## src/rtl/des_pkg.sv

```systemverilog
// rtl/des_pkg.sv - DES permutation tables, S-box contents, key rotation schedule and FSM states
// Purpose: shared constants and bit-permutation helpers for the DES decryption core.
// All tables use DES numbering: entry value n selects DES bit n, bit 1 being the MSB.
package des_pkg;

   typedef enum logic [1:0] {
      IDLE  = 2'd0,
      ROUND = 2'd1,
      DONE  = 2'd2
   } state_e;

   localparam int IP_T [64] = '{
      58, 50, 42, 34, 26, 18, 10, 2, 60, 52, 44, 36, 28, 20, 12, 4,
      62, 54, 46, 38, 30, 22, 14, 6, 64, 56, 48, 40, 32, 24, 16, 8,
      57, 49, 41, 33, 25, 17,  9, 1, 59, 51, 43, 35, 27, 19, 11, 3,
      61, 53, 45, 37, 29, 21, 13, 5, 63, 55, 47, 39, 31, 23, 15, 7};

   localparam int FP_T [64] = '{
      40, 8, 48, 16, 56, 24, 64, 32, 39, 7, 47, 15, 55, 23, 63, 31,
      38, 6, 46, 14, 54, 22, 62, 30, 37, 5, 45, 13, 53, 21, 61, 29,
      36, 4, 44, 12, 52, 20, 60, 28, 35, 3, 43, 11, 51, 19, 59, 27,
      34, 2, 42, 10, 50, 18, 58, 26, 33, 1, 41,  9, 49, 17, 57, 25};

   localparam int E_T [48] = '{
      32,  1,  2,  3,  4,  5,  4,  5,  6,  7,  8,  9,
       8,  9, 10, 11, 12, 13, 12, 13, 14, 15, 16, 17,
      16, 17, 18, 19, 20, 21, 20, 21, 22, 23, 24, 25,
      24, 25, 26, 27, 28, 29, 28, 29, 30, 31, 32,  1};

   localparam int P_T [32] = '{
      16,  7, 20, 21, 29, 12, 28, 17,  1, 15, 23, 26,  5, 18, 31, 10,
       2,  8, 24, 14, 32, 27,  3,  9, 19, 13, 30,  6, 22, 11,  4, 25};

   localparam int PC1_T [56] = '{
      57, 49, 41, 33, 25, 17,  9,  1, 58, 50, 42, 34, 26, 18,
      10,  2, 59, 51, 43, 35, 27, 19, 11,  3, 60, 52, 44, 36,
      63, 55, 47, 39, 31, 23, 15,  7, 62, 54, 46, 38, 30, 22,
      14,  6, 61, 53, 45, 37, 29, 21, 13,  5, 28, 20, 12,  4};

   localparam int PC2_T [48] = '{
      14, 17, 11, 24,  1,  5,  3, 28, 15,  6, 21, 10,
      23, 19, 12,  4, 26,  8, 16,  7, 27, 20, 13,  2,
      41, 52, 31, 37, 47, 55, 30, 40, 51, 45, 33, 48,
      44, 49, 39, 56, 34, 53, 46, 42, 50, 36, 29, 32};

   // Right-rotation of C,D taken before deriving the subkey of round cnt.
   // Round 0 uses the PC1 value unrotated (K16 == left rotation by 28).
   localparam int RSHIFT [16] = '{0, 1, 2, 2, 2, 2, 2, 2, 1, 2, 2, 2, 2, 2, 2, 1};

   // SBOX[n][row*16 + col] is the output of S-box n+1.
   localparam int SBOX [8][64] = '{
      '{14, 4,13, 1, 2,15,11, 8, 3,10, 6,12, 5, 9, 0, 7,  0,15, 7, 4,14, 2,13, 1,10, 6,12,11, 9, 5, 3, 8,
         4, 1,14, 8,13, 6, 2,11,15,12, 9, 7, 3,10, 5, 0, 15,12, 8, 2, 4, 9, 1, 7, 5,11, 3,14,10, 0, 6,13},
      '{15, 1, 8,14, 6,11, 3, 4, 9, 7, 2,13,12, 0, 5,10,  3,13, 4, 7,15, 2, 8,14,12, 0, 1,10, 6, 9,11, 5,
         0,14, 7,11,10, 4,13, 1, 5, 8,12, 6, 9, 3, 2,15, 13, 8,10, 1, 3,15, 4, 2,11, 6, 7,12, 0, 5,14, 9},
      '{10, 0, 9,14, 6, 3,15, 5, 1,13,12, 7,11, 4, 2, 8, 13, 7, 0, 9, 3, 4, 6,10, 2, 8, 5,14,12,11,15, 1,
        13, 6, 4, 9, 8,15, 3, 0,11, 1, 2,12, 5,10,14, 7,  1,10,13, 0, 6, 9, 8, 7, 4,15,14, 3,11, 5, 2,12},
      '{ 7,13,14, 3, 0, 6, 9,10, 1, 2, 8, 5,11,12, 4,15, 13, 8,11, 5, 6,15, 0, 3, 4, 7, 2,12, 1,10,14, 9,
        10, 6, 9, 0,12,11, 7,13,15, 1, 3,14, 5, 2, 8, 4,  3,15, 0, 6,10, 1,13, 8, 9, 4, 5,11,12, 7, 2,14},
      '{ 2,12, 4, 1, 7,10,11, 6, 8, 5, 3,15,13, 0,14, 9, 14,11, 2,12, 4, 7,13, 1, 5, 0,15,10, 3, 9, 8, 6,
         4, 2, 1,11,10,13, 7, 8,15, 9,12, 5, 6, 3, 0,14, 11, 8,12, 7, 1,14, 2,13, 6,15, 0, 9,10, 4, 5, 3},
      '{12, 1,10,15, 9, 2, 6, 8, 0,13, 3, 4,14, 7, 5,11, 10,15, 4, 2, 7,12, 9, 5, 6, 1,13,14, 0,11, 3, 8,
         9,14,15, 5, 2, 8,12, 3, 7, 0, 4,10, 1,13,11, 6,  4, 3, 2,12, 9, 5,15,10,11,14, 1, 7, 6, 0, 8,13},
      '{ 4,11, 2,14,15, 0, 8,13, 3,12, 9, 7, 5,10, 6, 1, 13, 0,11, 7, 4, 9, 1,10,14, 3, 5,12, 2,15, 8, 6,
         1, 4,11,13,12, 3, 7,14,10,15, 6, 8, 0, 5, 9, 2,  6,11,13, 8, 1, 4,10, 7, 9, 5, 0,15,14, 2, 3,12},
      '{13, 2, 8, 4, 6,15,11, 1,10, 9, 3,14, 5, 0,12, 7,  1,15,13, 8,10, 3, 7, 4,12, 5, 6,11, 0,14, 9, 2,
         7,11, 4, 1, 9,12,14, 2, 0, 6,10,13,15, 3, 5, 8,  2, 1,14, 7, 4,10, 8,13,15,12, 9, 0, 3, 5, 6,11}};

   function automatic logic [63:0] perm_ip(input logic [63:0] x);
      logic [63:0] y;
      for (int i = 0; i < 64; i++) y[63-i] = x[64-IP_T[i]];
      return y;
   endfunction

   function automatic logic [63:0] perm_fp(input logic [63:0] x);
      logic [63:0] y;
      for (int i = 0; i < 64; i++) y[63-i] = x[64-FP_T[i]];
      return y;
   endfunction

   function automatic logic [47:0] perm_e(input logic [31:0] x);
      logic [47:0] y;
      for (int i = 0; i < 48; i++) y[47-i] = x[32-E_T[i]];
      return y;
   endfunction

   function automatic logic [31:0] perm_p(input logic [31:0] x);
      logic [31:0] y;
      for (int i = 0; i < 32; i++) y[31-i] = x[32-P_T[i]];
      return y;
   endfunction

   // Parity bits 8,16,..,64 never appear in PC1_T, so they drop out here.
   function automatic logic [55:0] perm_pc1(input logic [63:0] x);
      logic [55:0] y;
      for (int i = 0; i < 56; i++) y[55-i] = x[64-PC1_T[i]];
      return y;
   endfunction

   function automatic logic [47:0] perm_pc2(input logic [55:0] x);
      logic [47:0] y;
      for (int i = 0; i < 48; i++) y[47-i] = x[56-PC2_T[i]];
      return y;
   endfunction

   function automatic logic [27:0] rotr28(input logic [27:0] x, input int n);
      case (n)
         1:       return {x[0], x[27:1]};
         2:       return {x[1:0], x[27:2]};
         default: return x;
      endcase
   endfunction

endpackage

```

## src/rtl/des_f.sv

```systemverilog
// rtl/des_f.sv - combinational DES round function f(R,K)
// Purpose: E-expand R, xor subkey, substitute through S1..S8, permute with P.
// Ports: r_i - 32-bit right half, k_i - 48-bit subkey, f_o - 32-bit result.
module des_f
   import des_pkg::*;
(
   input  logic [31:0] r_i,
   input  logic [47:0] k_i,
   output logic [31:0] f_o
);

   logic [47:0] x;
   logic [31:0] s;

   assign x = perm_e(r_i) ^ k_i;

   S1_BOX u_s1 (.b_i(x[47:42]), .s_o(s[31:28]));
   S2_BOX u_s2 (.b_i(x[41:36]), .s_o(s[27:24]));
   S3_BOX u_s3 (.b_i(x[35:30]), .s_o(s[23:20]));
   S4_BOX u_s4 (.b_i(x[29:24]), .s_o(s[19:16]));
   S5_BOX u_s5 (.b_i(x[23:18]), .s_o(s[15:12]));
   S6_BOX u_s6 (.b_i(x[17:12]), .s_o(s[11:8]));
   S7_BOX u_s7 (.b_i(x[11:6]),  .s_o(s[7:4]));
   S8_BOX u_s8 (.b_i(x[5:0]),   .s_o(s[3:0]));

   assign f_o = perm_p(s);

endmodule

```

## src/rtl/des_sbox.sv

```systemverilog
// rtl/des_sbox.sv - DES S-boxes S1_BOX..S8_BOX
// Purpose: 6-bit to 4-bit substitution; row = {b5,b0}, column = b4:b1.
// Ports: b_i - 6-bit input group, s_o - 4-bit substituted output.
module S1_BOX import des_pkg::*; (input logic [5:0] b_i, output logic [3:0] s_o);
   assign s_o = 4'(SBOX[0][{b_i[5], b_i[0], b_i[4:1]}]);
endmodule

module S2_BOX import des_pkg::*; (input logic [5:0] b_i, output logic [3:0] s_o);
   assign s_o = 4'(SBOX[1][{b_i[5], b_i[0], b_i[4:1]}]);
endmodule

module S3_BOX import des_pkg::*; (input logic [5:0] b_i, output logic [3:0] s_o);
   assign s_o = 4'(SBOX[2][{b_i[5], b_i[0], b_i[4:1]}]);
endmodule

module S4_BOX import des_pkg::*; (input logic [5:0] b_i, output logic [3:0] s_o);
   assign s_o = 4'(SBOX[3][{b_i[5], b_i[0], b_i[4:1]}]);
endmodule

module S5_BOX import des_pkg::*; (input logic [5:0] b_i, output logic [3:0] s_o);
   assign s_o = 4'(SBOX[4][{b_i[5], b_i[0], b_i[4:1]}]);
endmodule

module S6_BOX import des_pkg::*; (input logic [5:0] b_i, output logic [3:0] s_o);
   assign s_o = 4'(SBOX[5][{b_i[5], b_i[0], b_i[4:1]}]);
endmodule

module S7_BOX import des_pkg::*; (input logic [5:0] b_i, output logic [3:0] s_o);
   assign s_o = 4'(SBOX[6][{b_i[5], b_i[0], b_i[4:1]}]);
endmodule

module S8_BOX import des_pkg::*; (input logic [5:0] b_i, output logic [3:0] s_o);
   assign s_o = 4'(SBOX[7][{b_i[5], b_i[0], b_i[4:1]}]);
endmodule

```

## src/rtl/des_decrypt_core.sv

```systemverilog
// rtl/des_decrypt_core.sv - iterative DES decryption, one Feistel round per clock
// Purpose: accept ciphertext+key, run ROUNDS rounds with a reverse key schedule, return plaintext.
// Ports: clk, rst_n (async, active-low);
//        in_valid/in_ready/in_cipher/in_key  - input handshake (bit 63 = DES bit 1);
//        out_valid/out_ready/out_plain       - registered plaintext handshake;
//        busy                                - high while in ROUND or DONE.
module des_decrypt_core
   import des_pkg::*;
#(
   parameter int ROUNDS = 16
)
(
   input  logic        clk,
   input  logic        rst_n,
   input  logic        in_valid,
   output logic        in_ready,
   input  logic [63:0] in_cipher,
   input  logic [63:0] in_key,
   output logic        out_valid,
   input  logic        out_ready,
   output logic [63:0] out_plain,
   output logic        busy
);

   state_e      state_q, state_d;
   logic [3:0]  cnt_q, cnt_d;
   logic [31:0] l_q, l_d, r_q, r_d;
   logic [27:0] c_q, c_d, d_q, d_d;
   logic [63:0] plain_q, plain_d;
   logic        valid_q, valid_d;

   logic [63:0] lr_ip;
   logic [55:0] cd_pc1;
   logic [27:0] c_rot, d_rot;
   logic [47:0] subkey;
   logic [31:0] f_out;
   logic [31:0] r_next;

   assign lr_ip  = perm_ip(in_cipher);
   assign cd_pc1 = perm_pc1(in_key);

   // Decryption walks the schedule backwards: each round rotates C,D right,
   // and the rotated value is both used for this subkey and stored.
   assign c_rot  = rotr28(c_q, RSHIFT[cnt_q]);
   assign d_rot  = rotr28(d_q, RSHIFT[cnt_q]);
   assign subkey = perm_pc2({c_rot, d_rot});

   des_f u_f (
      .r_i (r_q),
      .k_i (subkey),
      .f_o (f_out)
   );

   assign r_next = l_q ^ f_out;

   always_comb begin
      state_d = state_q;
      cnt_d   = cnt_q;
      l_d     = l_q;
      r_d     = r_q;
      c_d     = c_q;
      d_d     = d_q;
      plain_d = plain_q;
      valid_d = valid_q;
      case (state_q)
         IDLE: begin
            if (in_valid) begin
               {l_d, r_d} = lr_ip;
               {c_d, d_d} = cd_pc1;
               cnt_d      = 4'd0;
               state_d    = ROUND;
            end
         end
         ROUND: begin
            l_d   = r_q;
            r_d   = r_next;
            c_d   = c_rot;
            d_d   = d_rot;
            cnt_d = cnt_q + 4'd1;
            if (cnt_q == 4'(ROUNDS - 1)) begin
               // Final swap: output block is {R16, L16}.
               plain_d = perm_fp({r_next, r_q});
               valid_d = 1'b1;
               state_d = DONE;
            end
         end
         DONE: begin
            if (out_ready) begin
               valid_d = 1'b0;
               state_d = IDLE;
            end
         end
         default: state_d = IDLE;
      endcase
   end

   always_ff @(posedge clk or negedge rst_n) begin
      if (!rst_n) begin
         state_q <= IDLE;
         cnt_q   <= 4'd0;
         l_q     <= 32'd0;
         r_q     <= 32'd0;
         c_q     <= 28'd0;
         d_q     <= 28'd0;
         plain_q <= 64'd0;
         valid_q <= 1'b0;
      end else begin
         state_q <= state_d;
         cnt_q   <= cnt_d;
         l_q     <= l_d;
         r_q     <= r_d;
         c_q     <= c_d;
         d_q     <= d_d;
         plain_q <= plain_d;
         valid_q <= valid_d;
      end
   end

   assign in_ready  = (state_q == IDLE);
   assign busy      = (state_q != IDLE);
   assign out_valid = valid_q;
   assign out_plain = plain_q;

endmodule

```

## config.mk

```make
export PLATFORM = asap7
export DESIGN_NAME = des_decrypt_core
export DESIGN_NICKNAME = d
export VERILOG_FILES = /design/src/rtl/des_pkg.sv /design/src/rtl/des_f.sv /design/src/rtl/des_sbox.sv /design/src/rtl/des_decrypt_core.sv
export SDC_FILE = /design/constraint.sdc
export NUM_CORES = 1
export LEC_CHECK = 0
export ABC_AREA = 0
export BUFFER_PORTS_ARGS = -buffer_cell BUFx2_ASAP7_75t_R
export CORE_ASPECT_RATIO = 0.75
export CORE_MARGIN = 1
export CORE_UTILIZATION = 62
export CORNER = TC
export DETAILED_ROUTE_END_ITERATION = 12
export PLACE_DENSITY = 0.81
export REMOVE_ABC_BUFFERS = 1
export SLEW_MARGIN = 15
export SYNTH_ARGS = -nofsm -noshare
export SYNTH_HDL_FRONTEND = slang
export SYNTH_HIERARCHICAL = 1
export SYNTH_MINIMUM_KEEP_SIZE = 0
export SYNTH_SLANG_ARGS = --single-unit
```

## constraint.sdc

```tcl
# times in ps, capacitances in fF
create_clock -name clk -period 1310 [get_ports clk]
set_input_delay 0 -clock clk [delete_from_list [all_inputs] [get_ports clk]]
set_output_delay 0 -clock clk [all_outputs]
set_load 10 [all_outputs]
```

## asap7_excerpts/config.mk

```make
# Excerpt of asap7/config.mk
# A value set with ?= is a default, which the design's own settings replace.
export DONT_USE_CELLS          = *x1p*_ASAP7* *xp*_ASAP7*
export DONT_USE_CELLS          += SDF* ICG*
export IO_PLACER_H             ?= M4
export IO_PLACER_V             ?= M5
export PLACE_DENSITY ?= 0.60
export MIN_ROUTING_LAYER       ?= M2
export MIN_CLK_ROUTING_LAYER   ?= M4
export MAX_ROUTING_LAYER       ?= M7
```

## asap7_excerpts/tech.lef

```lef
# Excerpt of asap7/lef/asap7_tech_1x_201209.lef
LAYER M2
  TYPE ROUTING ;
  DIRECTION HORIZONTAL ;
  WIDTH 0.018 ;
  PITCH 0.045 0.036 ;
END M2
LAYER M3
  TYPE ROUTING ;
  DIRECTION VERTICAL ;
  PITCH 0.036 ;
  WIDTH 0.018 ;
END M3
LAYER M4
  TYPE ROUTING ;
  DIRECTION HORIZONTAL ;
  PITCH 0.048 ;
  WIDTH 0.024 ;
END M4
LAYER M5
  TYPE ROUTING ;
  DIRECTION VERTICAL ;
  PITCH 0.048 ;
  WIDTH 0.024 ;
END M5
LAYER M6
  TYPE ROUTING ;
  DIRECTION HORIZONTAL ;
  PITCH 0.064 ;
  WIDTH 0.032 ;
END M6
LAYER M7
  TYPE ROUTING ;
  DIRECTION VERTICAL ;
  PITCH 0.064 ;
  WIDTH 0.032 ;
  TYPE ROUTING ;
  DIRECTION VERTICAL ;
END M7
# Excerpt of asap7/lef/asap7sc7p5t_28_R_1x_220121a.lef
SITE asap7sc7p5t
  CLASS CORE ;
  SIZE 0.054 BY 0.270 ;
END asap7sc7p5t
```

## asap7_excerpts/setRC.tcl

```tcl
# Excerpt of asap7/setRC.tcl
# Resistance in kohm and capacitance in fF, per um of wire. Final timing uses extracted values instead.
set_layer_rc -layer M2 -resistance 4.62311E-02 -capacitance 1.84542E-01
set_layer_rc -layer M3 -resistance 3.63251E-02 -capacitance 1.53955E-01
set_layer_rc -layer M4 -resistance 2.03083E-02 -capacitance 1.89434E-01
set_layer_rc -layer M5 -resistance 1.93005E-02 -capacitance 1.71593E-01
set_layer_rc -layer M6 -resistance 1.18619E-02 -capacitance 1.76146E-01
set_layer_rc -layer M7 -resistance 1.25311E-02 -capacitance 1.47030E-01
set_wire_rc -signal -resistance 3.23151E-02 -capacitance 1.73323E-01
set_wire_rc -clock -resistance 5.13971E-02 -capacitance 1.44549E-01
```

## asap7_excerpts/cells.lib

```liberty
/* Parts of the Liberty data used for synthesis and timing (excerpt, values as in the source).
   Cells: for some kinds of gate, the type with the most total area after synthesis (run 1). Some
   cells of the worst setup path after layout (run 1) are included. Some of that path's arcs have
   their delay table, with only the index points near the path's slews and loads. Further tables are
   examples, with their first few index points only. Units and nominal conditions, the same in each
   file, are given once. Everything else is left out. */
/* asap7/lib/NLDM/asap7sc7p5t_AO_RVT_TT_nldm_211120.lib.gz */
library (asap7sc7p5t_AO_RVT_TT_nldm_211120) {
  delay_model : table_lookup;
  capacitive_load_unit (1,ff);
  leakage_power_unit : "1pW";
  time_unit : "1ps";
  voltage_unit : "1V";
  input_threshold_pct_fall : 50;
  input_threshold_pct_rise : 50;
  nom_temperature : 25;
  nom_voltage : 0.7;
  output_threshold_pct_fall : 50;
  output_threshold_pct_rise : 50;
  slew_lower_threshold_pct_fall : 10;
  slew_lower_threshold_pct_rise : 10;
  slew_upper_threshold_pct_fall : 90;
  slew_upper_threshold_pct_rise : 90;
  operating_conditions (PVT_0P7V_25C) {
    process : 1;
    temperature : 25;
    voltage : 0.7;
  }
  lu_table_template (delay_template_7x7_x1) {
    variable_1 : input_net_transition;
    variable_2 : total_output_net_capacitance;
  }
  cell (AO21x1_ASAP7_75t_R) {
    area : 0.08748;
    leakage_power () {
      value : 121.333;
    }
    pin (Y) {
      direction : output;
      function : "(A1 * A2) + (B)";
      timing () {
        related_pin : "A2";
        timing_sense : positive_unate;
        timing_type : combinational;
        cell_rise (delay_template_7x7_x1) {
          index_1 ("10, 20, 40");
          index_2 ("0.72, 1.44");
          values ( \
            "18.3292, 21.6238", \
            "21.2231, 24.5057", \
            "25.2341, 28.6033" \
          );
        }
      }
    }
    pin (A1) {
      direction : input;
      capacitance : 0.556025;
    }
    pin (A2) {
      direction : input;
      capacitance : 0.57002;
    }
    pin (B) {
      direction : input;
      capacitance : 0.570737;
    }
  }
}
/* asap7/lib/NLDM/asap7sc7p5t_INVBUF_RVT_TT_nldm_220122.lib.gz */
library (asap7sc7p5t_INVBUF_RVT_TT_nldm_211120) {
  lu_table_template (delay_template_7x7_x1) {
    variable_1 : input_net_transition;
    variable_2 : total_output_net_capacitance;
  }
  cell (BUFx3_ASAP7_75t_R) {
    area : 0.08748;
    pin (Y) {
      direction : output;
      function : "A";
      timing () {
        related_pin : "A";
        timing_sense : positive_unate;
        timing_type : combinational;
        cell_rise (delay_template_7x7_x1) {
          index_1 ("10, 20");
          index_2 ("11.52, 23.04, 46.08");
          values ( \
            "31.6066, 46.9681, 77.5072", \
            "34.7612, 50.1283, 80.6707" \
          );
        }
      }
    }
    pin (A) {
      direction : input;
      capacitance : 0.62959;
    }
  }
  cell (INVx1_ASAP7_75t_R) {
    area : 0.04374;
    leakage_power () {
      value : 51.1588;
    }
    pin (Y) {
      direction : output;
      function : "!A";
      timing () {
        related_pin : "A";
        timing_sense : negative_unate;
        timing_type : combinational;
        cell_rise (delay_template_7x7_x1) {
          index_1 ("40, 80");
          index_2 ("0.72, 1.44, 2.88, 5.76");
          values ( \
            "15.6899, 20.6986, 28.2361, 39.9619", \
            "21.0838, 28.1233, 38.7407, 54.3196" \
          );
        }
      }
    }
    pin (A) {
      direction : input;
      capacitance : 0.619928;
    }
  }
}
/* asap7/lib/NLDM/asap7sc7p5t_OA_RVT_TT_nldm_211120.lib.gz */
library (asap7sc7p5t_OA_RVT_TT_nldm_211120) {
  lu_table_template (delay_template_7x7_x1) {
    variable_1 : input_net_transition;
    variable_2 : total_output_net_capacitance;
  }
  cell (OA21x2_ASAP7_75t_R) {
    area : 0.10206;
    leakage_power () {
      value : 177.822;
    }
    pin (Y) {
      direction : output;
      function : "(A1 * B) + (A2 * B)";
      timing () {
        related_pin : "A2";
        timing_sense : positive_unate;
        timing_type : combinational;
        cell_fall (delay_template_7x7_x1) {
          index_1 ("10, 20");
          index_2 ("1.44, 2.88");
          values ( \
            "25.1128, 28.5773", \
            "28.2634, 31.7266" \
          );
        }
      }
    }
    pin (A1) {
      direction : input;
      capacitance : 0.554684;
    }
    pin (A2) {
      direction : input;
      capacitance : 0.584891;
    }
    pin (B) {
      direction : input;
      capacitance : 0.572654;
    }
  }
}
/* asap7/lib/NLDM/asap7sc7p5t_SEQ_RVT_TT_nldm_220123.lib */
library (asap7sc7p5t_SEQ_RVT_TT_nldm_220123) {
  power_lut_template (passive_power_template_7x1) {
    variable_1 : input_transition_time;
  }
  cell (DFFASRHQNx1_ASAP7_75t_R) {
    area : 0.37908;
    leakage_power () {
      value : 288.555;
    }
    pin (QN) {
      direction : output;
      function : "IQN";
    }
    pin (CLK) {
      direction : input;
      capacitance : 0.462899;
      internal_power () {
        when : "(!D * !RESETN * !SETN * !QN)";
        rise_power (passive_power_template_7x1) {
          index_1 ("5, 10, 20");
          values ( \
            "0.267014, 0.264108, 0.259228" \
          );
        }
      }
    }
    pin (D) {
      direction : input;
      capacitance : 0.561679;
    }
    pin (RESETN) {
      direction : input;
      capacitance : 0.73979;
    }
    pin (SETN) {
      direction : input;
      capacitance : 1.07945;
    }
    ff (IQN,IQNN) {
      clear : "!SETN";
      clocked_on : "CLK";
      next_state : "!D";
      preset : "!RESETN";
    }
  }
}
/* asap7/lib/NLDM/asap7sc7p5t_SIMPLE_RVT_TT_nldm_211120.lib.gz */
library (asap7sc7p5t_SIMPLE_RVT_TT_nldm_211120) {
  lu_table_template (delay_template_7x7_x1) {
    variable_1 : input_net_transition;
    variable_2 : total_output_net_capacitance;
  }
  cell (AND3x1_ASAP7_75t_R) {
    area : 0.08748;
    leakage_power () {
      value : 100.76;
    }
    pin (Y) {
      direction : output;
      function : "(A * B * C)";
      timing () {
        related_pin : "C";
        timing_sense : positive_unate;
        timing_type : combinational;
        cell_rise (delay_template_7x7_x1) {
          index_1 ("10, 20");
          index_2 ("0.72, 1.44");
          values ( \
            "24.2844, 28.0267", \
            "26.0358, 29.7683" \
          );
        }
      }
    }
    pin (A) {
      direction : input;
      capacitance : 0.589755;
    }
    pin (B) {
      direction : input;
      capacitance : 0.553015;
    }
    pin (C) {
      direction : input;
      capacitance : 0.55229;
    }
  }
  cell (OR3x1_ASAP7_75t_R) {
    area : 0.08748;
    pin (Y) {
      direction : output;
      function : "(A) + (B) + (C)";
      timing () {
        related_pin : "B";
        timing_sense : positive_unate;
        timing_type : combinational;
        cell_rise (delay_template_7x7_x1) {
          index_1 ("40, 80, 160");
          index_2 ("0.72, 1.44");
          values ( \
            "22.7478, 25.8686", \
            "28.2969, 31.4438", \
            "35.3496, 38.7073" \
          );
        }
      }
    }
    pin (A) {
      direction : input;
      capacitance : 0.591509;
    }
    pin (B) {
      direction : input;
      capacitance : 0.553062;
    }
    pin (C) {
      direction : input;
      capacitance : 0.553348;
    }
  }
}
```

; Use of the excerpt's cells after synthesis (run 1)
[synth_cell_usage]
columns = cell, count, total_area_um2
row1 = DFFASRHQNx1, 191, 72.404
row2 = AND3x1, 186, 16.271
row3 = AO21x1, 181, 15.834
row4 = OA21x2, 135, 13.778
row5 = INVx1, 283, 12.378
row6 = OR3x1, 85, 7.436
row7 = BUFx3, 29, 2.537
row8 = other types (46), 912, 112.164
row9 = total, 2002, 252.803

; Cell delays on the worst setup path of the routed design (run 1)
; Loads are pin plus wire capacitance. Wire resistance can move a delay away from a plain table lookup.
[layout_launch]
path_type = register to register
launch_clk_at_ps = 81.9
[layout_path_arcs]
columns = cell, pins, edge_in_out, wire_delay_in_ps, input_transition_ps, load_fF, cell_delay_ps
row1 = DFFASRHQNx1, CLK -> QN, rise -> fall, 0.0, 15.6, 5.90, 84.4
row2 = INVx1, A -> Y, fall -> rise, 0.9, 59.1, 3.77, 37.3
row3 = OR3x1, B -> Y, rise -> rise, 0.2, 47.0, 0.76, 23.9
row4 = AND3x1, C -> Y, rise -> rise, 0.1, 11.0, 0.68, 24.2
row5 = BUFx3, A -> Y, rise -> rise, 0.0, 12.6, 40.76, 62.9
row6 = OA222x2, A2 -> Y, rise -> rise, 17.4, 145.4, 2.22, 67.7
row7 = INVx1, A -> Y, rise -> fall, 0.3, 21.7, 1.51, 14.0
row8 = XOR2x1, B -> Y, fall -> rise, 0.1, 15.4, 17.15, 75.3
row9 = INVx1, A -> Y, rise -> fall, 1.6, 162.4, 8.31, 76.4
row10 = OA211x2, C -> Y, fall -> fall, 0.7, 95.6, 0.74, 66.4
row11 = OA21x2, A2 -> Y, fall -> fall, 0.1, 16.4, 0.65, 25.2
row12 = AO221x1, C -> Y, fall -> fall, 0.1, 11.5, 0.62, 30.4
row13 = AO22x1, B1 -> Y, fall -> fall, 0.1, 12.6, 0.92, 27.9
row14 = AO21x2, B -> Y, fall -> fall, 0.1, 13.4, 1.45, 27.4
row15 = XNOR2x2, B -> Y, fall -> rise, 0.3, 12.0, 1.54, 30.5
row16 = AO21x1, A2 -> Y, rise -> rise, 0.2, 13.1, 1.03, 20.6
row17 = AOI22x1, B1 -> Y, rise -> fall, 0.0, 15.5, 0.73, 11.7
row18 = INVx1, A -> Y, fall -> rise, 0.0, 42.5, 0.66, 15.6
[layout_path_end]
arrival_time_ps = 826.1
required_ps = 1369.6
path_slack_ps = 543.5

==> results of run 1 <==
==> metal layers <==
metal  vias to the layer above  GRT usage  routed length [um]
M7                           -          0                   0
M2                       11850     0.3784                2029
M5                           6    0.03427                 199
M4                         216    0.04818                1157
M3                        2424     0.3131                3224
M6                           0          0                   2
M1                        7863          -                   -
==> kinds of logic (layout without fill, tap and decap cells) <==
family                   Yosys count  after routing  share of synthesized area
buffers and inverters            509            864                     0.1320
adder cells (fa/ha/maj)           11             11                   0.005767
AO/OA/AOI/OAI                    674            674                     0.3225
XOR/XNOR                         112            112                    0.07411
other                              1            191                  0.0001730
AND/OR/NAND/NOR                  504            504                     0.1791
flip-flops                       191            191                     0.2864
==> flip-flops by register name, indices dropped and copies added, names as in the netlist <==
name       count
d_q           28
state_q        2
l_q           32
r_q           32
cnt_q          4
out_valid      1
out_plain     64
c_q           28
==> worst min-delay path by stage <==
stage | to | cells past startpoint | slack [ps] | from
after floorplan | c_q[0] | 0 | -21 | rst_n
after global placement | state_q[1] | 3 | 30 | out_ready
after detailed placement | d_q[21] | 3 | 30 | in_key[49]
after CTS | r_q[16] | 7 | 0.06 | in_cipher[61]
after global routing | r_q[2] | 7 | 2 | in_cipher[41]
final | out_plain[18] | 5 | -5 | rst_n
==> Yosys cell counts, types with 5 or more instances <==
| cell | count | area, um2 |
|---|---|---|
| AO21x1 | 181 | 15.83 |
| XOR2x2 | 11 | 1.764 |
| OR3x1 | 85 | 7.436 |
| OA222x2 | 49 | 8.573 |
| AO32x1 | 27 | 3.149 |
| BUFx12f | 10 | 2.624 |
| DFFASRHQNx1 | 191 | 72.40 |
| MAJx2 | 10 | 1.312 |
| NAND2x1 | 46 | 4.024 |
| INVx1 | 283 | 12.38 |
| INVx2 | 19 | 1.108 |
| OAI22x1 | 13 | 1.895 |
| AOI211x1 | 8 | 1.400 |
| AO221x1 | 33 | 4.811 |
| BUFx4f | 9 | 1.050 |
| AND2x2 | 51 | 4.461 |
| AOI22x1 | 37 | 5.395 |
| OR2x2 | 5 | 0.4374 |
| OR4x1 | 24 | 2.449 |
| BUFx6f | 27 | 3.937 |
| OAI21x1 | 25 | 2.916 |
| BUFx3 | 29 | 2.537 |
| XNOR2x2 | 48 | 7.698 |
| AND3x1 | 186 | 16.27 |
| BUFx2 | 126 | 9.185 |
| OA211x2 | 62 | 7.232 |
| AND4x1 | 19 | 1.939 |
| NOR2x1 | 76 | 6.648 |
| XOR2x1 | 50 | 8.748 |
| AOI221x1 | 39 | 7.961 |
| OA21x2 | 135 | 13.78 |
| AOI21x1 | 30 | 3.499 |
| OA22x2 | 6 | 0.8748 |
| AO22x1 | 16 | 2.100 |
==> worst max-delay path: stages (launching register included) <==
cell	delay, ps
DFFASRHQNx1	84
INVx1	37
OR3x1	24
AND3x1	24
BUFx3	63
OA222x2	68
INVx1	14
XOR2x1	75
INVx1	76
OA211x2	66
OA21x2	25
AO221x1	30
AO22x1	28
AO21x2	27
XNOR2x2	31
AO21x1	21
AOI22x1	12
INVx1	16
==> area by class of cell <==
cell class | instances | area [um2]
multi-input combinational | 1301 | 147.0
fill | 1979 | 110.8
sequential | 191 | 72.40
timing repair buffer | 524 | 38.74
inverter | 308 | 14.06
tie | 191 | 8.354
clock buffer | 20 | 5.919
tap | 128 | 3.732
clock inverter | 12 | 1.210
==> through the flow <==
| stage | util | std cells | area, um2 | hold slack, ps |
|---|---|---|---|---|
| finish | 0.7246 | 2675 | 291.4 | -5.450 |
| global route | 0.7246 | 2675 | 291.4 | 2.195 |
| CTS | 0.7246 | 2675 | 291.4 | 0.05565 |
| detailed placement | 0.6488 | 2324 | 260.9 | 30.20 |
| global placement | 0.6488 | 2324 | 260.9 | 30.27 |
| floorplan | - | 1991 | 241.8 | -21.16 |
==> impl_results.md, run 1 <==
- Status: complete, but fails checks
- Failing checks: negative hold slack
- Final worst setup slack: 543.5 ps
- Worst r2r src: cnt_q[0]
- Commonest non-fill, non-tap cell in the layout: BUFx2
- Max Cap Viol: 0
- Ant. Diodes: 0
- Grt ovf: 0
- Critical-path maximum fanout: 56
- Sequential area share after synthesis: 0.2864
- CP Capture Type: flip-flop
- Largest net degree at the start of global routing: 102
- Initial DRC Count: 932
- Fin crit share: 0.5851
- Kind of critical path: reg -> reg
- Num CTS Buffers: 17
- Final wirelength: between 6000 and 7000 um
- Final min period: between 700 and 800 ps
- Vias: about 22,000
- Pins Over Slew Limit: 0
- Rows: 64
- Port Buf Inserts: 190
- 1st-pass router iterations: 4
- Via density per instance: 8.360
- First-pass GRT wire length: 10,150 um
- Post-synthesis async set-or-reset flop share: 1.000
- Seq cells post-synth: 191
- H-Tree Depth: 4
- Startpoint types: flip-flop
- Setup tns final: 0 ps
- Worst-skew pair later-pin latency: 82 ps
- Area growth from synthesis to layout: 15.27%
- Fin Hold WS: -5.450 ps
- Worst Clk Skew: between 6 and 7 ps
- GPL Wtd Cong: 0.5972
- CTS tree: built
- ANT nets after route: 0
- Vias in the first global route: 19,380
- Setup-failing EPs final: 0
- Yosys warns: 41
- DR WL/cell: around 2.5 um
- # DRC: 0
- Share of layout cells above drive strength 1: 0.3859
- Reg2Reg Depth: 17
- Top FF cell, synth: DFFASRHQNx1
- Detailed Place HPWL: 4175 um
- Post-synthesis cell area: 252.8 um2
- Core Region: 402.2 um2
- Worst setup path endpoint: r_q[30]
- Clock sinks: 191
- NumNets Final: around 2,700
- Synth Instances: 2,002
- RR Endpoint: r_q[30]
- Die area: 493.3 um2
- Overall Global Routing Usage: 0.1580
- Crit. Startpoint: cnt_q[0]
- Flop2flop setup slack: ~540 ps
- Most frequent cells in the layout: BUFx2 (507), INVx1 (282), DFFASRHQNx1 (191), TIEHIx1 (191), AND3x1 (186)
- RSZ-0062 raised after global routing: no
- CP required: 1370 ps
- Crit path DAT: 826 ps
- Boundary Pins: 199
- Starting Density: 0.6286
- Hold Path Class: in -> async
- Root Driver: BUFx8
- Setup bufs post-CTS: 0
- Fmax achieved: about 1300 MHz
- Clock-pin slew on the worst setup and hold paths: 16 ps
- DIE WIDTH: 25.32 um
- Avg Inst Size Synth: ~0.13 um2
- Pre-CTS WS: about 570 ps
- CTS Buffer Depth: 2
- Relative slew slack: 0.2780
- Netlist cell types: 53
- CTS Hold Bufs: 319
- Worst slew pin tran: 231.0 ps
- Final Hold Viols: 3
- Die height: 19.49 um
Power of run 1 is not shown: default switching activity piles up to over one toggle a cycle in this logic, so the estimate is an artifact.
==> run 2, diff against run 1 <==
--- a/config.mk
+++ b/config.mk
@@ -9,10 +9,10 @@
 export BUFFER_PORTS_ARGS = -buffer_cell BUFx2_ASAP7_75t_R
 export CORE_ASPECT_RATIO = 0.75
 export CORE_MARGIN = 1
-export CORE_UTILIZATION = 62
+export CORE_UTILIZATION = 55
 export CORNER = TC
 export DETAILED_ROUTE_END_ITERATION = 12
-export PLACE_DENSITY = 0.81
+export PLACE_DENSITY = 0.76
 export REMOVE_ABC_BUFFERS = 1
 export SLEW_MARGIN = 15
 export SYNTH_ARGS = -nofsm -noshare
==> constraint.sdc (replaced) <==
# times in ps, capacitances in fF
create_clock -name clk -period 680 [get_ports clk]
set_input_delay 0 -clock clk [delete_from_list [all_inputs] [get_ports clk]]
set_output_delay 0 -clock clk [all_outputs]
set_load 10 [all_outputs]
==> impl_results.md, run 2 (synthesized netlist as in run 1, its figures left out) <==
- Hold Path Class: in -> reg (was in -> async)
- Detailed Place HPWL: 4395 um (was 4175 um)
- Startpoint types: flip-flop (unchanged)
- CP cell instances: INVx1, OR3x1, AND3x1, BUFx3, OA222x2, INVx1, XOR2x1, INVx1, OA211x2, OA21x2, OR4x1, XNOR2x2, AO21x1, AOI22x1, INVx1 (was INVx1, OR3x1, AND3x1, BUFx3, OA222x2, INVx1, XOR2x1, INVx1, OA211x2, OA21x2, AO221x1, AO22x1, AO21x2, XNOR2x2, AO21x1, AOI22x1, INVx1)
- Rows: 68 (was 64)
- CP max stage cell: DFFASRHQNx1 (unchanged)
- Via density per instance: 8.210 (was 8.360)
- DR WL/cell: 2.434 um (was 2.472 um)
- Largest delay contributor family on the critical path: buffers and inverters (was compound AO/OA/AOI/OAI gates)
- Worst slew pin tran: 267.8 ps (was 231.0 ps)
- Die area: 550.2 um2 (was 493.3 um2)
- Relative slew slack: 0.1632 (was 0.2780)
- Num CTS Buffers: 17 (unchanged)
- Fmax achieved: 1510 MHz (was 1305 MHz)
- Initial DRC Count: 854 (was 932)
- Setup bufs post-CTS: 0 (unchanged)
- Root Driver: BUFx8 (unchanged)
- Status: finished clean (was complete, but fails checks)
- Buf/Inv on CP: 5 (unchanged)
- ANT nets after route: 0 (unchanged)
- CP Capture Type: flip-flop (unchanged)
- Clock-pin slew on the worst setup and hold paths: 15 ps (was 16 ps)
- Most frequent cells in the layout: BUFx2 (513), INVx1 (281), DFFASRHQNx1 (191), TIEHIx1 (191), AND3x1 (186) (was BUFx2 (507), INVx1 (282), DFFASRHQNx1 (191), TIEHIx1 (191), AND3x1 (186))
- Share of layout cells above drive strength 1: 0.3970 (was 0.3859)
- # DRC: 0 (unchanged)
- GPL Wtd Cong: 0.6104 (was 0.5972)
- Core Region: 453.1 um2 (was 402.2 um2)
- Commonest non-fill, non-tap cell in the layout: BUFx2 (unchanged)
- Kind of critical path: reg -> reg (unchanged)
- Final wirelength: 6639 um (was 6613 um)
- Pins Over Slew Limit: 0 (unchanged)
- Max Cap Viol: 0 (unchanged)
- Final min period: 662.3 ps (was 766.5 ps)
- Worst Clk Skew: 8.104 ps (was 6.765 ps)
- Starting Density: 0.5580 (was 0.6286)
- Worst-skew pair later-pin latency: 84 ps (was 82 ps)
- Largest net degree at the start of global routing: 129 (was 102)
- NumNets Final: 2,711 (was 2,666)
- Grt ovf: 0 (unchanged)
- Fin crit share: 0.9740 (was 0.5851)
- CTS tree: built (unchanged)
- Die height: 20.57 um (was 19.49 um)
- Clock sinks: 191 (unchanged)
- Overall Global Routing Usage: 0.1435 (was 0.1580)
- Setup-failing EPs final: 0 (unchanged)
- Crit path DAT: 722 ps (was 826 ps)
- RSZ-0062 raised after global routing: no (unchanged)
- Fin Hold WS: 4.010 ps (was -5.450 ps)
- Critical-path maximum fanout: 15 (was 56)
- Final Hold Viols: 0 (was 3)
- CP required: 740 ps (was 1370 ps)
- Port Buf Inserts: 190 (unchanged)
- Most Frequent Cell on Critical Path: INVx1 (unchanged)
- Vias: 22,400 (was 22,360)
- Worst stage delay on the critical path: 82 ps (was 84 ps)
- Ant. Diodes: 0 (unchanged)
- Filler cells: 2,262 (was 1,979)
- H-Tree Depth: 4 (unchanged)
- CTS Buffer Depth: 2 (unchanged)
- Boundary Pins: 199 (unchanged)
- Pre-CTS WS: 28.00 ps (was 569.4 ps)
- 1st-pass router iterations: 5 (was 4)
- Final worst setup slack: 17.71 ps (was 543.5 ps)
- Area growth from synthesis to layout: 17.11% (was 15.27%)
- DIE WIDTH: 26.76 um (was 25.32 um)
- First-pass GRT wire length: 10,270 um (was 10,150 um)
- Max FFs per register: 64 (unchanged)
- Vias in the first global route: 19,930 (was 19,380)
-- run 2: cell types whose count changed in the layout (fill, tap and decap cells not counted), moves of 2 or more --
cell    previous run  this run
BUFx10             3         6
BUFx2            507       513
BUFx3             12        49
BUFx6f             3         5
INVx6              4         2
-- run 2: cell type report --
cell class,count,area (um2),area share
repair buffers,569,42.84,0.1447
multi-input cells,1301,147.0,0.4965
tie cells,191,8.354,0.02822
clock buffers,23,6.401,0.02162
flip-flops and latches,191,72.40,0.2446
clock inverters,9,1.035,0.003497
well taps,136,3.966,0.01340
inverters,308,14.07,0.04752
-- run 2: per-stage QoR --
stage                     std cells  TNS (ps)    util  instance area (um2)
after floorplan                1991    -45626       -                241.8
after global placement         2372         0  0.5846                264.9
after detailed placement       2372         0  0.5846                264.9
after CTS                      2727         0  0.6532                296.0
after global routing           2728         0  0.6534                296.1
final                          2728         0  0.6534                296.1
-- run 2: timing repair --
action | in CTS | in global routing
hold endpoints to repair | 185 | 1
endpoints found under the setup margin | 0 | 2
hold buffers | 323 | 1
-- run 2: worst paths after layout --
path                               startpoint            end  slack, ps  cells past startpoint
worst max-delay path                 cnt_q[0]         r_q[1]         18                     15
worst min-delay path            in_cipher[11]        r_q[14]          4                      7
worst max register to register       cnt_q[0]         r_q[1]         18                     15
worst min register to register       cnt_q[2]       cnt_q[2]         68                      1
max in group asynchronous               rst_n  out_plain[43]        553                      7
min in group asynchronous               rst_n  out_plain[40]         17                      7
-- run 2: metal layers --
layer	global-route usage	vias to the layer above	wire (um)
M1	-	7959	-
M2	0.3537	11970	2186
M3	0.2811	2262	3217
M4	0.04151	207	1062
M5	0.02681	4	170
M6	0	0	2
M7	0	-	0
-- run 2: worst min-delay path, cell delays in order --
cell and delay [ps]:
BUFx2 15, BUFx2 17, BUFx2 17, AND3x1 14
AO21x1 19, AOI22x1 11, INVx1 7
Power of run 2 is left out for the same reason.
